File: src/rtl/param_cpu_core.sv
// Multi-cycle 16-bit-instruction CPU core with a parameterised datapath.
// It uses a FETCH/DECODE/EXEC/MEM/HALT control unit and a req/ack memory port.
module param_cpu_core #(
  parameter int DATA_W = 16,
  parameter int ADDR_W = 8
) (
  input  logic              clk,
  input  logic              reset_n,
  output logic              mem_req,
  output logic              mem_we,
  output logic [ADDR_W-1:0] mem_addr,
  output logic [DATA_W-1:0] mem_wdata,
  input  logic [DATA_W-1:0] mem_rdata,
  input  logic              mem_ack,
  input  logic [2:0]        reg_select,
  output logic [DATA_W-1:0] reg_out,
  output logic [ADDR_W-1:0] PC_out,
  output logic [15:0]       IR_out,
  output logic              zero_flag,
  output logic [2:0]        CU_state,
  output logic              halted
);

  typedef enum logic [2:0] {
    S_FETCH  = 3'd0,
    S_DECODE = 3'd1,
    S_EXEC   = 3'd2,
    S_MEM    = 3'd3,
    S_HALT   = 3'd4
  } state_t;

  localparam logic [3:0] OP_ADD  = 4'h0;
  localparam logic [3:0] OP_SUB  = 4'h1;
  localparam logic [3:0] OP_AND  = 4'h2;
  localparam logic [3:0] OP_OR   = 4'h3;
  localparam logic [3:0] OP_XOR  = 4'h4;
  localparam logic [3:0] OP_SLT  = 4'h5;
  localparam logic [3:0] OP_ADDI = 4'h6;
  localparam logic [3:0] OP_LD   = 4'h7;
  localparam logic [3:0] OP_ST   = 4'h8;
  localparam logic [3:0] OP_BEQ  = 4'h9;
  localparam logic [3:0] OP_BNE  = 4'hA;
  localparam logic [3:0] OP_JMP  = 4'hB;
  localparam logic [3:0] OP_HALT = 4'hF;

  state_t             r_state;
  logic [ADDR_W-1:0]  r_pc;
  logic [15:0]        r_ir;
  logic               r_zero;
  logic               r_halted;
  logic               r_mem_req;
  logic               r_mem_we;
  logic [ADDR_W-1:0]  r_mem_addr;
  logic [DATA_W-1:0]  r_mem_wdata;
  logic [DATA_W-1:0]  r_op_a;
  logic [DATA_W-1:0]  r_op_b;

  logic [3:0]         w_op;
  logic [2:0]         w_rd;
  logic [2:0]         w_rs;
  logic [2:0]         w_rt;
  logic [DATA_W-1:0]  w_imm;
  logic [DATA_W-1:0]  w_alu;
  logic               w_is_alu;
  logic               w_eq;
  logic [ADDR_W-1:0]  w_ea;
  logic [ADDR_W-1:0]  w_br_pc;
  logic [ADDR_W-1:0]  w_jmp_pc;
  logic [ADDR_W-1:0]  w_next_pc;
  logic               w_xfer;
  logic               w_rf_we;
  logic [DATA_W-1:0]  w_rf_data;
  logic [DATA_W-1:0]  w_regs [8];

  assign w_op     = r_ir[15:12];
  assign w_rd     = r_ir[11:9];
  assign w_rs     = r_ir[8:6];
  assign w_rt     = r_ir[5:3];
  assign w_imm    = {{(DATA_W-6){r_ir[5]}}, r_ir[5:0]};
  assign w_is_alu = (w_op <= OP_ADDI);
  assign w_eq     = (r_op_a == r_op_b);
  assign w_xfer   = r_mem_req && mem_ack;

  // Low ADDR_W bits of a sum depend only on the low ADDR_W bits of the operands.
  assign w_ea    = r_op_a[ADDR_W-1:0] + w_imm[ADDR_W-1:0];
  assign w_br_pc = r_pc + w_imm[ADDR_W-1:0];

  generate
    if (ADDR_W <= 12) begin : g_jmp_trunc
      assign w_jmp_pc = r_ir[ADDR_W-1:0];
    end else begin : g_jmp_zext
      assign w_jmp_pc = {{(ADDR_W-12){1'b0}}, r_ir[11:0]};
    end
  endgenerate

  always_comb begin
    w_alu = '0;
    case (w_op)
      OP_ADD:  w_alu = r_op_a + r_op_b;
      OP_SUB:  w_alu = r_op_a - r_op_b;
      OP_AND:  w_alu = r_op_a & r_op_b;
      OP_OR:   w_alu = r_op_a | r_op_b;
      OP_XOR:  w_alu = r_op_a ^ r_op_b;
      OP_SLT:  w_alu = {{(DATA_W-1){1'b0}}, ($signed(r_op_a) < $signed(r_op_b))};
      OP_ADDI: w_alu = r_op_a + w_imm;
      default: w_alu = '0;
    endcase
  end

  always_comb begin
    w_next_pc = r_pc;
    case (w_op)
      OP_BEQ:  w_next_pc = w_eq ? w_br_pc : r_pc;
      OP_BNE:  w_next_pc = w_eq ? r_pc : w_br_pc;
      OP_JMP:  w_next_pc = w_jmp_pc;
      default: w_next_pc = r_pc;
    endcase
  end

  assign w_rf_we   = ((r_state == S_EXEC) && w_is_alu) ||
                     ((r_state == S_MEM) && (w_op == OP_LD) && w_xfer);
  assign w_rf_data = (r_state == S_MEM) ? mem_rdata : w_alu;

  // R0 is hard-wired to zero; R1..R7 are individual registers.
  genvar gi;
  generate
    for (gi = 0; gi < 8; gi++) begin : g_rf
      if (gi == 0) begin : g_zero
        assign w_regs[gi] = '0;
      end else begin : g_reg
        logic [DATA_W-1:0] r_reg;
        always_ff @(posedge clk or negedge reset_n) begin
          if (!reset_n) begin
            r_reg <= '0;
          end else if (w_rf_we && (w_rd == 3'(gi))) begin
            r_reg <= w_rf_data;
          end
        end
        assign w_regs[gi] = r_reg;
      end
    end
  endgenerate

  always_ff @(posedge clk or negedge reset_n) begin
    if (!reset_n) begin
      r_state     <= S_FETCH;
      r_pc        <= '0;
      r_ir        <= '0;
      r_zero      <= 1'b0;
      r_halted    <= 1'b0;
      r_mem_req   <= 1'b0;
      r_mem_we    <= 1'b0;
      r_mem_addr  <= '0;
      r_mem_wdata <= '0;
      r_op_a      <= '0;
      r_op_b      <= '0;
    end else begin
      case (r_state)
        S_FETCH: begin
          if (w_xfer) begin
            r_ir      <= mem_rdata[15:0];
            r_pc      <= r_pc + ADDR_W'(1);
            r_mem_req <= 1'b0;
            r_state   <= S_DECODE;
          end else begin
            // Only reached without a request right after reset.
            r_mem_req  <= 1'b1;
            r_mem_we   <= 1'b0;
            r_mem_addr <= r_pc;
          end
        end
        S_DECODE: begin
          r_op_a <= w_regs[w_rs];
          r_op_b <= ((w_op == OP_ST) || (w_op == OP_BEQ) || (w_op == OP_BNE)) ?
                    w_regs[w_rd] : w_regs[w_rt];
          r_state <= S_EXEC;
        end
        S_EXEC: begin
          if ((w_op == OP_LD) || (w_op == OP_ST)) begin
            r_mem_req   <= 1'b1;
            r_mem_we    <= (w_op == OP_ST);
            r_mem_addr  <= w_ea;
            r_mem_wdata <= r_op_b;
            r_state     <= S_MEM;
          end else if (w_op == OP_HALT) begin
            r_halted <= 1'b1;
            r_state  <= S_HALT;
          end else begin
            if (w_is_alu) begin
              r_zero <= (w_alu == '0);
            end
            // Next fetch is issued on this edge so ALU/branch ops take 3 cycles.
            r_pc       <= w_next_pc;
            r_mem_req  <= 1'b1;
            r_mem_we   <= 1'b0;
            r_mem_addr <= w_next_pc;
            r_state    <= S_FETCH;
          end
        end
        S_MEM: begin
          if (w_xfer) begin
            r_mem_req  <= 1'b1;
            r_mem_we   <= 1'b0;
            r_mem_addr <= r_pc;
            r_state    <= S_FETCH;
          end
        end
        S_HALT: begin
          r_state <= S_HALT;
        end
        default: begin
          r_mem_req <= 1'b0;
          r_state   <= S_FETCH;
        end
      endcase
    end
  end

  assign mem_req   = r_mem_req;
  assign mem_we    = r_mem_we;
  assign mem_addr  = r_mem_addr;
  assign mem_wdata = r_mem_wdata;
  assign reg_out   = w_regs[reg_select];
  assign PC_out    = r_pc;
  assign IR_out    = r_ir;
  assign zero_flag = r_zero;
  assign CU_state  = r_state;
  assign halted    = r_halted;

endmodule

File: config.mk
export PLATFORM = ihp-sg13g2
export DESIGN_NAME = param_cpu_core
export DESIGN_NICKNAME = d
export VERILOG_FILES = /design/src/rtl/param_cpu_core.sv
export SDC_FILE = /design/constraint.sdc
export NUM_CORES = 1
export LEC_CHECK = 0
export BUFFER_PORTS_ARGS = -buffer_cell sg13g2_buf_4
export CAP_MARGIN = 10
export CORE_ASPECT_RATIO = 1.4
export CORE_MARGIN = 20
export CORE_UTILIZATION = 25
export CTS_BUF_LIST = sg13g2_buf_8 sg13g2_buf_16
export CTS_CLUSTER_DIAMETER = 200
export DETAILED_ROUTE_END_ITERATION = 7
export GPL_TIMING_DRIVEN = 0
export PLACE_DENSITY = 0.37
export SYNTH_ARGS = -nofsm -noshare
export SYNTH_HDL_FRONTEND = slang
export SYNTH_SLANG_ARGS = --single-unit
File: constraint.sdc
create_clock -name clk -period 5 [get_ports clk]
set_input_delay 0.25 -clock clk [delete_from_list [all_inputs] [get_ports clk]]
set_output_delay 0.25 -clock clk [all_outputs]
set_load 0.02 [all_outputs]
After elaboration in Yosys (flattened, before gate mapping)
Cells that the tools add are included.
W data, S select, Z words.
{"block": "classes", "addsub": 6, "bitwise": 10, "n_lt_le_gt_ge": 6, "reduce_logical": 29, "muxes": 41, "n_eq_ne": 30}
{"operator": "$bmux W16 S3", "count": 4}
{"operator": "$mux W16", "count": 10}
{"operator": "$pmux W16 S7", "count": 1}
{"operator": "$mux W8", "count": 8}
{"operator": "$pmux W8 S3", "count": 2}
{"operator": "$add A16 B16 Y16", "count": 2}
{"operator": "$eq A4 B4 Y1 const B", "count": 5}
{"operator": "$add A8 B8 Y8", "count": 2}
{"operator": "$and A16 B16 Y16", "count": 1}
{"operator": "$eq A16 B16 Y1", "count": 1}
{"operator": "$eq A4 B3 Y1 const B", "count": 4}
{"operator": "$ge A4 B4 Y1 const B", "count": 4}
{"operator": "$logic_not A16 Y1", "count": 1}
{"operator": "$lt A16 B16 Y1", "count": 1}
{"operator": "$not A3 Y4", "count": 4}
{"operator": "$or A16 B16 Y16", "count": 1}
{"operator": "$pmux W8 S2", "count": 1}
{"operator": "$sub A16 B16 Y16", "count": 1}
{"operator": "$xor A16 B16 Y16", "count": 1}
{"operator": "$eq A3 B3 Y1 const B", "count": 5}
{"operator": "$pmux W3 S5", "count": 1}
{"operator": "$eq A3 B2 Y1 const B", "count": 4}
{"operator": "$mux W3", "count": 4}
{"operator": "$reduce_and A4 Y1", "count": 3}
{"operator": "other kinds (20)", "count": 51}
{"block": "totals", "wordCells": 140, "register_bits": 199, "out_inout_bits": 71}

Longest topological paths before layout
Gate-level depths: netlist (run 1).
{"block": "depth", "depth_word": 6, "mapped_depth": 19, "ltp_nobuf": 12}

Least setup slack after synthesis (run 1)
Ideal clock, no wire load.
{"block": "synth_timing", "kind": "reg2reg", "start": "register r_ir[2], in the netlist IR_out[2]", "end": "register g_rf[6].g_reg.r_reg[15]", "path_stages_with_launch": 18, "arrival_ns": 2.079, "setup_ns": 0.129, "path_buffers": 5, "slack_ns": 2.793, "synth_period_minus_slack_ns": 2.207, "cell_sequence": "dfrbpq_1 > buf_4 > inv_1 > a221oi_1 > nor2_2 > a221oi_1 > buf_4 > o21ai_1 > a21oi_2 > a221oi_1 > buf_4 > a21o_2 > buf_8 > nand3_1 > mux2_2 > o21ai_1 > buf_4 > o21ai_1"}
{"block": "synth_between", "elab_chain_cells": 3}
{"item": "start: declaration", "line_no": "48", "text": "logic [15:0] r_ir;"}
{"item": "start signal: assignment", "line_no": "161", "text": "r_ir <= mem_rdata[15:0];"}
{"item": "$add A16 B16 Y16", "line_no": "105", "text": "OP_ADDI: w_alu = r_op_a + w_imm;"}
{"item": "$pmux W16 S7", "line_no": "98", "text": "case (w_op)"}
{"item": "$mux W16", "line_no": "122", "text": "assign w_rf_data = (r_state == S_MEM) ? mem_rdata : w_alu;"}
{"item": "end signal: assignment", "line_no": "136", "text": "r_reg <= w_rf_data;"}
{"item": "end: declaration", "line_no": "131", "text": "logic [DATA_W-1:0] r_reg;"}
Every way passes these cells.
A chain may end at the register's enable or synchronous reset.

Final worst setup path (run 1)
{"block": "layout_timing", "start": "register r_ir[5], in the netlist IR_out[5]", "end": "register r_zero, in the netlist zero_flag"}
{"block": "layout_between", "elab_chain_cells": 3}
{"item": "$add A16 B16 Y16", "line_no": "105"}
{"item": "$pmux W16 S7", "line_no": "98"}
{"item": "$logic_not A16 Y1", "line_no": "190", "text": "r_zero <= (w_alu == '0);"}
{"item": "end signal: assignment", "line_no": "190"}
{"item": "end: declaration", "line_no": "49", "text": "logic r_zero;"}
Every way passes these cells.

==> run summary, run 1 <==
status - finished, violations left
failing checks - max-fanout violations
antenna violations before repair - 2
max-slew violations - 0
H-Tree Depth - 5
RSZ-0062 raised after global routing - no
Final Setup Violations - 0
#FFs+latches synth - 199
Comb pwr share - 53.9%
CTS tree - done
cts repair resizes - 0
PwrDens - 337.4 nW/µm²
Clock Skew - 8.426 ps
Metal4 WL post-DR - 6224 µm
core area - 113200 µm²
Routed Wire Length - 104100 µm
Overall Global Routing Usage - 9.359%
Hold Crit Class - input pin to register
Clock Sink Count - 199
post-detail-place hpwl - 85470 µm
remaining global-route overflow - 0
cell-internal power - 0.006883 W
number of max-cap violations - 0
Clk Latency, worst-skew pair - 310 ps
layout cell share with drive strength beyond 1 - 10.78%
CP Launch Type - register
Vias - 15320
Sw Pwr - 0.004324 W
reg2reg setup slack - 1430 ps
CTS Buf Count - 49
fin nets - 2150
clock-pin slew on the worst setup and hold paths - 20 ps
number of library cell types mapped by synthesis - 39
Worst-Margin Slew - 621.2 ps
num tapcells - 0
Sw Ratio - 38.57%
Clk pwr share - 18.4%
most used cell, CP - buf_1
worst-path maximum fanout - 8
reg2reg end - zero_flag$_DFFE_PN0P_
number of detailed-route iterations in the first pass - 5
Die Height - 439.7 µm
detailed-routing wirelength on Metal2 - 53450 µm
CP max stage cell - nor3_2
setup_tns - 0 ps
synthesized instance count - 1830
Mapped Nets - 1852
largest net degree at the start of global routing - 17
leading area contributor after synthesis - dfrbpq_1
CP endpoint - zero_flag$_DFFE_PN0P_
first-pass GRT wire length - 142200 µm
IO Pins - 93
starting density of the core - 25.21%
CP max stage delay - 320 ps
final worst-path cycle share - 71.45%
Die ar. - 143100 µm²
vias in the first global route - 15090
pins over their fanout limit - 1
Ys Warns - 1
post-layout min period - 3573 ps
Peak VDD IR - 11.08 mV
total setup buffers inserted after CTS - 0
Hold Vio Cnt, Final - 0
Crit path arrival time - 3740 ps
# hold bufs at CTS - 0
WL per Instance - 48.78 µm
Worst EP required - 5160 ps
worst path cell trace - buf_4, buf_1, inv_1, nor3_2, buf_2, buf_1, a21o_1, and2_1, buf_1, nor2_1, a221oi_1, o21ai_1, or4_1, nor4_1, nand4_1, o21ai_1
# DRC - 0
GP Congestion - 0.4921
critical path endpoint category - register
CTS root buf - buf_16
Crit. Startpoint - IR_out[5]$_DFFE_PN0P_
synthesized cell area - 28530 µm²
IO Port Bufs - 89
R2R depth - 16
Metal3 Routed Length - 44230 µm
Rel. slew slack - 75.22%
Yosys top cell area share - 34.17%
Clock Path Buffers - 3
P_leak - 5171 nW
crit path kind - register to register
Detail Route Antenna Nets - 0
Area growth syn-to-layout - 16.49%
filler instances - 7629
Row Count - 105
1st-iter DRT viols - 1132
Seq pwr share - 27.7%
syn_area_per_cell - 15.59 µm²
dpl cells - 2077
Final Non-Filler Cells - 2134
top post-synthesis cells by area - dfrbpq_1 (34%), mux2_1 (14%), mux4_1 (8.5%)
Largest register FFs - 112
register area share after synthesis - 34.17%
FF-to-FF Start - IR_out[5]$_DFFE_PN0P_
fmax - 279.9 MHz
chip width - 325.5 µm
Avg Vias per Cell - 7.181
==> Yosys cell counts (all sizes together) <==
| library cell | instances |
|---|---|
| nand3b | 7 |
| or2 | 14 |
| nand2b | 25 |
| mux4 | 64 |
| mux2 | 214 |
| nor3 | 45 |
| nor2 | 122 |
| xnor2 | 39 |
| a21oi | 97 |
| inv | 38 |
| buf | 333 |
| nand2 | 165 |
| nand4 | 19 |
| or3 | 6 |
| dfrbpq | 199 |
| and4 | 5 |
| xor2 | 29 |
| a21o | 23 |
| nor4 | 9 |
| and2 | 21 |
| a221oi | 34 |
| and3 | 13 |
| nor2b | 21 |
| nand3 | 32 |
| or4 | 2 |
| o21ai | 171 |
| a22oi | 83 |
==> kinds of logic after synthesis <==
| family | synth area share, % |
|---|---|
| flops | 34.17 |
| compound gates | 14.56 |
| simple gates | 15.07 |
| xor+xnor | 3.460 |
| buf+inv | 10.57 |
| mux | 22.16 |
==> worst min path at each step <==
stage                            startpoint                       to  slack (ps)  cells after the start
floorplan           mem_addr[6]$_DFFE_PN0P_  mem_addr[6]$_DFFE_PN0P_         320                      2
global placement         halted$_DFFE_PN0P_       halted$_DFFE_PN0P_         280                      1
detailed placement       halted$_DFFE_PN0P_       halted$_DFFE_PN0P_         290                      1
CTS                           mem_rdata[14]   IR_out[14]$_DFFE_PN0P_          90                      2
global route                  mem_rdata[14]   IR_out[14]$_DFFE_PN0P_          80                      2
finish                        mem_rdata[14]   IR_out[14]$_DFFE_PN0P_         140                      2
==> power groups by stage <==
| stage | combinational [W] | sequential [W] | clock, W |
|---|---|---|---|
| finish | 0.00605 | 0.00310 | 0.00206 |
| floorplan | 0.00379 | 0.00317 | 0 |
| global route | 0.00652 | 0.00315 | 0.00216 |
| CTS | 0.00603 | 0.00311 | 0.00209 |
| detailed placement | 0.00600 | 0.00313 | 0 |
| global placement | 0.00571 | 0.00313 | 0 |
==> metal layers <==
layer / vias to the layer above / GRT usage, % / part of all wire (%)
Metal5: - / 0.02609 / 0.20
Metal4: 15 / 0.7912 / 6.0
Metal3: 614 / 14.13 / 42
Metal2: 7517 / 23.51 / 51
Metal1: 7178 / - / -
==> critical path, delay by kind of cell, from the launching register on <==
family | cells | cell delay, ps
compound gates | 4 | 700
buf+inv | 6 | 1340
flops | 1 | 220
simple gates | 6 | 1150
==> metrics by stage <==
step	utilization, %	setup WS [ps]	cell area, µm²	power [W]	hold WS (ps)
2_1_floorplan	-	2793	28530	0.006954	321.7
3_3_place_gp	26.35	1935	29820	0.008843	282.2
3_5_place_dp	27.37	1377	30970	0.009134	285.7
4_1_cts	29.37	1362	33230	0.01123	86.80
5_1_grt	29.37	1155	33230	0.01182	82.35
6_report	29.37	1427	33240	0.01121	139.0
==> placed cells by master (no fill, tap or decap), types with 41 or more instances in the layout <==
cell type	synthesis	routed
dfrbpq_1	199	199
o21ai_1	171	171
buf_2	46	46
mux2_1	213	213
mux4_1	64	64
inv_1	37	44
nor3_1	41	41
a21oi_1	91	91
a22oi_1	83	83
buf_16	1	50
nand2_1	165	165
nor2_1	120	120
buf_1	259	417
buf_4	19	108
==> final cells by class <==
| type | instances | area, µm² | area share (%) |
|---|---|---|---|
| Antenna cell | 1 | 5.443 | 0.01638 |
| Inverter | 38 | 208.7 | 0.6278 |
| Multi-Input combinational cell | 1260 | 15770 | 47.44 |
| Buffer | 333 | 2807 | 8.445 |
| Timing Repair Buffer | 247 | 2439 | 7.337 |
| Clock buffer | 49 | 2223 | 6.687 |
| Sequential cell | 199 | 9749 | 29.33 |
| Clock inverter | 7 | 38.10 | 0.1146 |
No activity file was read; power rests on OpenSTA's default activity.
==> run 2, diff against run 1 <==
- ABC_AREA: not set -> 1
- PLACE_DENSITY: 0.37 -> 0.39
- clock period: 5 -> 2.95 ns (I/O delays scaled with it)
==> run 2 against run 1 <==
Effect of this change:
- the flow finishes with violations (max-fanout violations, negative setup slack)
- wire length up 15%
- design area down 2.4%
- fmax up 17%
- die area down 5.8%
- sequential share of layout area up 0.73 points
- flip-flop and latch count unchanged
- worst hold slack worse by 68 ps
- power down 34%
- via count up 20%
- global-route usage up 2.0 points
- largest power group is now sequential cells
==> run summary, run 2 <==
status - finished, violations left
failing checks - max-fanout violations, negative setup slack
leading area contributor after synthesis - dfrbpq_1
number of library cell types mapped by synthesis - 30
crit path kind - register to register
IO Pins - 93
vias in the first global route - 17140
#FFs+latches synth - 199
Row Count - 101
most frequent cells after synthesis - a21oi_1 (313), nand2_1 (263), o21ai_1 (237)
Clock Skew - 8.221 ps
Largest register FFs - 112
Final Setup Violations - 8
Detail Route Antenna Nets - 0
CTS Buf Count - 49
Die Height - 426.5 µm
CP max stage delay - 220 ps
num tapcells - 0
IO Port Bufs - 90
number of max-cap violations - 0
post-layout min period - 3041 ps
max-slew violations - 0
Metal4 WL post-DR - 18240 µm
RSZ-0062 raised after global routing - yes
syn_area_per_cell - 12.18 µm²
Clock Sink Count - 199
Clock Path Buffers - 3
H-Tree Depth - 5
GP Congestion - 0.5781
dpl cells - 2438
worst-path maximum fanout - 5
top post-synthesis cells by area - dfrbpq_1 (37%), a21oi_1 (11%), o21ai_1 (8.1%)
top-count cell post-synth - a21oi_1
1st-iter DRT viols - 1842
most used cell, CP - buf_1
layout cell share with drive strength beyond 1 - 9.318%
clock-pin slew on the worst setup and hold paths - 20 ps
chip width - 316.1 µm
remaining global-route overflow - 0
final worst-path cycle share - 103.1%
post-detail-place hpwl - 98790 µm
CP max stage cell - dfrbpq_2
Yosys top cell area share - 36.56%
number of detailed-route iterations in the first pass - 5
design area - 32450 µm²
Routed Wire Length - 119300 µm
Avg Vias per Cell - 7.103
Worst EP required - 3140 ps
WL per Instance - 45.94 µm
top_reg_cell synth - dfrbpq_1
critical path endpoint category - register
CTS tree - done
register area share after synthesis - 36.56%
diode count - 0
most common cell after layout, fill and taps aside - buf_1
Final Worst Setup Slack - -90.71 ps
Die ar. - 134800 µm²
Area growth syn-to-layout - 21.67%
Clk Latency, worst-skew pair - 310 ps
CP Launch Type - register
first-pass GRT wire length - 160200 µm
Hold Vio Cnt, Final - 0
detailed-routing wirelength on Metal2 - 55080 µm
CTS root buf - buf_16
PwrDens - 228.2 nW/µm²
Metal3 Routed Length - 45040 µm
synthesized instance count - 2190
starting density of the core - 25.36%
fin nets - 2614
Mapped Nets - 2212
Vias - 18450
Hold Crit Class - input pin to register
largest net degree at the start of global routing - 17
commonest cells after routing, fill and taps aside - buf_1 (464), a21oi_1 (301), nand2_1 (259), o21ai_1 (237), nor2_1 (219)
Crit path arrival time - 3230 ps
Overall Global Routing Usage - 11.38%
antenna violations before repair - 0
P_leak - 4668 nW
Peak VDD IR - 8.100 mV
Rel. slew slack - 78.66%
core area - 105200 µm²
pins over their fanout limit - 1
placed instance area - 29120 µm²
# DRC - 0
Ys Warns - 1
Worst-Margin Slew - 535.1 ps
synthesized cell area - 26670 µm²
Final Non-Filler Cells - 2597
fmax - 328.9 MHz
[run 2: cell types whose count changed in the layout (fill, tap and decap cells not counted), sizes merged, moves of 39 or more]
cell and change:
o21ai +66, mux2 -212, nand2 +123, nor2 +105
inv +172, a22oi +39, nand3 +113, a21oi +216
mux4 -64
[run 2: kinds of logic (layout without fill, tap and decap cells)]
kind of cell	Yosys count	after routing	share of synthesized area [%]
simple gates	771	771	23.32
compound gates	703	703	25.33
flops	199	199	36.56
xor+xnor	43	43	2.341
buf+inv	472	879	12.32
mux	2	2	0.1361
[run 2: final cells by class]
cell class / instances / area (µm²)
fillers: 7333 / 72740
multi-input cells: 1519 / 13750
flip-flops and latches: 199 / 9756
repair buffers: 355 / 3391
clock buffers: 49 / 2223
plain buffers: 258 / 2130
inverters: 210 / 1159
clock inverters: 7 / 38.10
[run 2: metal layers]
| metal | part of all wire, % | global-route usage, % | vias to the layer above |
|---|---|---|---|
| Metal2 | 46 | 27.75 | 8777 |
| Metal1 | - | - | 8263 |
| Metal5 | 0.79 | 0.1740 | - |
| Metal3 | 38 | 15.39 | 1326 |
| Metal4 | 15 | 3.645 | 81 |
[run 2: timing repair]
item                                   4_1_cts  5_1_grt
pin swaps                                    7       11
hold buffers                                14        0
setup endpoints to repair                   71       86
gates resized for setup                     14       41
setup buffers                               88       15
endpoints found under the hold margin       14        0
[run 2: path summary, 6_finish.rpt]
path / slack (ps) / from / cells past startpoint / end
max in group asynchronous: 1640 / reset_n / 6 / g_rf[1].g_reg.r_reg[9]$_DFFE_PN0P_
max reg2reg: -90 / IR_out[13]$_DFFE_PN0P_ / 33 / zero_flag$_DFFE_PN0P_
max: -90 / IR_out[13]$_DFFE_PN0P_ / 33 / zero_flag$_DFFE_PN0P_
min reg2reg: 290 / halted$_DFFE_PN0P_ / 1 / halted$_DFFE_PN0P_
min in group asynchronous: 500 / reset_n / 3 / g_rf[5].g_reg.r_reg[2]$_DFFE_PN0P_
min: 70 / mem_rdata[8] / 3 / IR_out[8]$_DFFE_PN0P_
[run 2: worst max-delay path: cells and delay by family, from the launching register on]
kind	cells	cell delay (ps)
compound gates	2	230
xor+xnor	1	160
buf+inv	12	820
flops	1	220
simple gates	18	1480
[run 2: report_power, final]
| group | switching (W) | total [W] | internal (W) |
|---|---|---|---|
| clock network | 0.00105 | 0.00346 | 0.00241 |
| registers | 0.0000100 | 0.00363 | 0.00362 |
| logic | 0.000217 | 0.000312 | 0.0000953 |
| total | 0.00127 | 0.00741 | 0.00613 |
[run 2: through the flow]
step / setup WS (ps) / util [%] / total power (W) / TNS (ps) / hold WS [ps]
4_1_cts: -57.04 / 30.64 / 0.007440 / -141.0 / 2.762
3_3_place_gp: -192.1 / 26.60 / 0.003937 / -1822 / 283.0
2_1_floorplan: 562.1 / - / 0.003760 / 0 / 244.5
3_5_place_dp: -421.3 / 27.69 / 0.003948 / -9464 / 286.8
6_report: -90.71 / 30.85 / 0.007406 / -657.2 / 70.94
5_1_grt: -336.4 / 30.85 / 0.007584 / -3548 / 27.39
==> run 3, diff against run 2 <==
- CELL_PAD_IN_SITES_DETAIL_PLACEMENT: not set -> 0
- CELL_PAD_IN_SITES_GLOBAL_PLACEMENT: not set -> 1
- PLACE_DENSITY: 0.39 -> 0.48
==> run 3 against run 2 <==
Effect of this change:
- the flow finishes with violations (max-fanout violations)
- sequential share of layout area up 0.30 points
- critical path type unchanged
- fmax is 6.0% higher
- flip-flop and latch count stayed put
==> run summary, run 3 (synthesis results as in run 2) <==
Row Count - 101
pins over their fanout limit - 1
Die ar. - 134800 µm²
Worst-Margin Slew - 600.6 ps
IO Pins - 93
Worst EP required - 3150 ps
num tapcells - 0
post-layout min period - 2868 ps
Final Setup Violations - 0
fin nets - 2566
1st-iter DRT viols - 1636
Die Height - 426.5 µm
diode count - 0
WL per Instance - 46.67 µm
design area - 32130 µm²
placed instance area - 29120 µm²
starting density of the core - 25.36%
worst-path maximum fanout - 7
R2R depth - 30
area occupied by multi-input gates - 13750 µm²
CP Launch Type - register
layout cell share with drive strength beyond 1 - 9.494%
antenna violations before repair - 1
most common cell after layout, fill and taps aside - buf_1
Crit. Startpoint - IR_out[12]$_DFFE_PN0P_
most used routing layer - Metal2
sequential cell area - 9754 µm²
chip width - 316.1 µm
Detail Route Antenna Nets - 0
commonest cells after routing, fill and taps aside - buf_1 (419), a21oi_1 (303), nand2_1 (256), o21ai_1 (237), nor2_1 (223)
Pwr Total - 0.007414 W
final worst-path cycle share - 97.24%
dpl cells - 2438
P_leak - 4685 nW
IO Port Bufs - 90
CTS tree - done
Hold Vio Cnt, Final - 0
Clock Sink Count - 199
CP endpoint - g_rf[1].g_reg.r_reg[14]$_DFFE_PN0P_
reg2reg end - g_rf[1].g_reg.r_reg[14]$_DFFE_PN0P_
reg2reg setup slack - 80 ps
critical path endpoint category - register
Rel. slew slack - 76.05%
H-Tree Depth - 5
post-detail-place hpwl - 99650 µm
largest net degree at the start of global routing - 17
number of detailed-route iterations in the first pass - 5
first-pass GRT wire length - 160600 µm
Hold Crit Class - input pin to register
Routed Wire Length - 119000 µm
core area - 105200 µm²
Metal3 Usage GRT - 15.33%
Overall Global Routing Usage - 11.35%
Clock Skew - 20.97 ps
Clock Path Buffers - 3
setup_tns - 0 ps
Crit path arrival time - 3070 ps
Clk Latency, worst-skew pair - 320 ps
FF-to-FF Start - IR_out[12]$_DFFE_PN0P_
CTS Buf Count - 49
RSZ-0062 raised after global routing - yes
PwrDens - 230.8 nW/µm²
number of max-cap violations - 0
vias in the first global route - 16990
Final Non-Filler Cells - 2549
CP max stage cell - dfrbpq_1
CP max stage delay - 190 ps
GP Congestion - 0.5672
# DRC - 0
Peak VDD IR - 10.11 mV
most used cell, CP - nand2_2
remaining global-route overflow - 0
status - finished, violations left
filler instances - 7355
CTS root buf - buf_16
Avg Vias per Cell - 6.984
GR Util Metal2 - 28.79%
fmax - 348.6 MHz
Metal4 Use GR - 2.706%
Vias - 17800
crit path kind - register to register
Area growth syn-to-layout - 20.46%
Largest register FFs - 112
max-slew violations - 0
clock-pin slew on the worst setup and hold paths - 20 ps
failing checks - max-fanout violations
run 3: cell count changes in the layout (fill, tap and decap cells not counted), sizes merged:
cell	delta
dlygate4sd3	-3
buf	-45
run 3: per-stage QoR:
step / util (%) / setup WS, ps / hold slack (ps)
3_3_place_gp: 26.60 / -82.28 / 282.3
2_1_floorplan: - / 562.1 / 244.5
6_report: 30.54 / 81.56 / 68.76
4_1_cts: 30.24 / 1.605 / 0.2626
3_5_place_dp: 27.69 / -300.5 / 283.3
5_1_grt: 30.54 / -144.6 / 12.59
run 3: layout make-up:
class	count	area share, %
Multi-Input combinational cell	1519	42.79
Clock inverter	7	0.1186
Inverter	210	3.614
Sequential cell	199	30.36
Clock buffer	49	6.918
Buffer	258	6.596
Timing Repair Buffer	307	9.601
run 3: what timing repair did:
action / 4_1_cts / 5_1_grt
pin swaps: 5 / 22
cloned: 0 / 0
endpoints found under the hold margin: 11 / 0
endpoints found under the setup margin: 53 / 64
setup buffers: 19 / 29
hold buffers: 11 / 0
resized for setup: 14 / 37
run 3: report_power, final:
group	internal [W]	switching (W)
Combinational	0.0000972	0.000212
Sequential	0.00362	0.00000891
Clock	0.00242	0.00106
run 3: per-layer routing:
layer	routed length (µm)	share of wire [%]
Metal2	60680	51
Metal3	44520	37
Metal4	13220	11
Metal5	541	0.45
run 3: how the worst min path moves through the flow:
stage | cells after the start | slack [ps] | end | from
finish | 3 | 70 | IR_out[8]$_DFFE_PN0P_ | mem_rdata[8]
global route | 3 | 10 | IR_out[8]$_DFFE_PN0P_ | mem_rdata[8]
CTS | 3 | 0.3 | IR_out[8]$_DFFE_PN0P_ | mem_rdata[8]
detailed placement | 1 | 280 | halted$_DFFE_PN0P_ | halted$_DFFE_PN0P_
global placement | 1 | 280 | halted$_DFFE_PN0P_ | halted$_DFFE_PN0P_
floorplan | 0 | 240 | CU_state[0]$_DFFE_PN0P_ | reset_n
run 3: worst max-delay path, delay by kind of cell (launching register included):
kind	cells	cell delay, ps
buffers and inverters	6	610
and+or+nand+nor	21	1550
AOI/OAI and AO/OA	2	290
DFF	1	190
xor gates and xnor gates	1	100
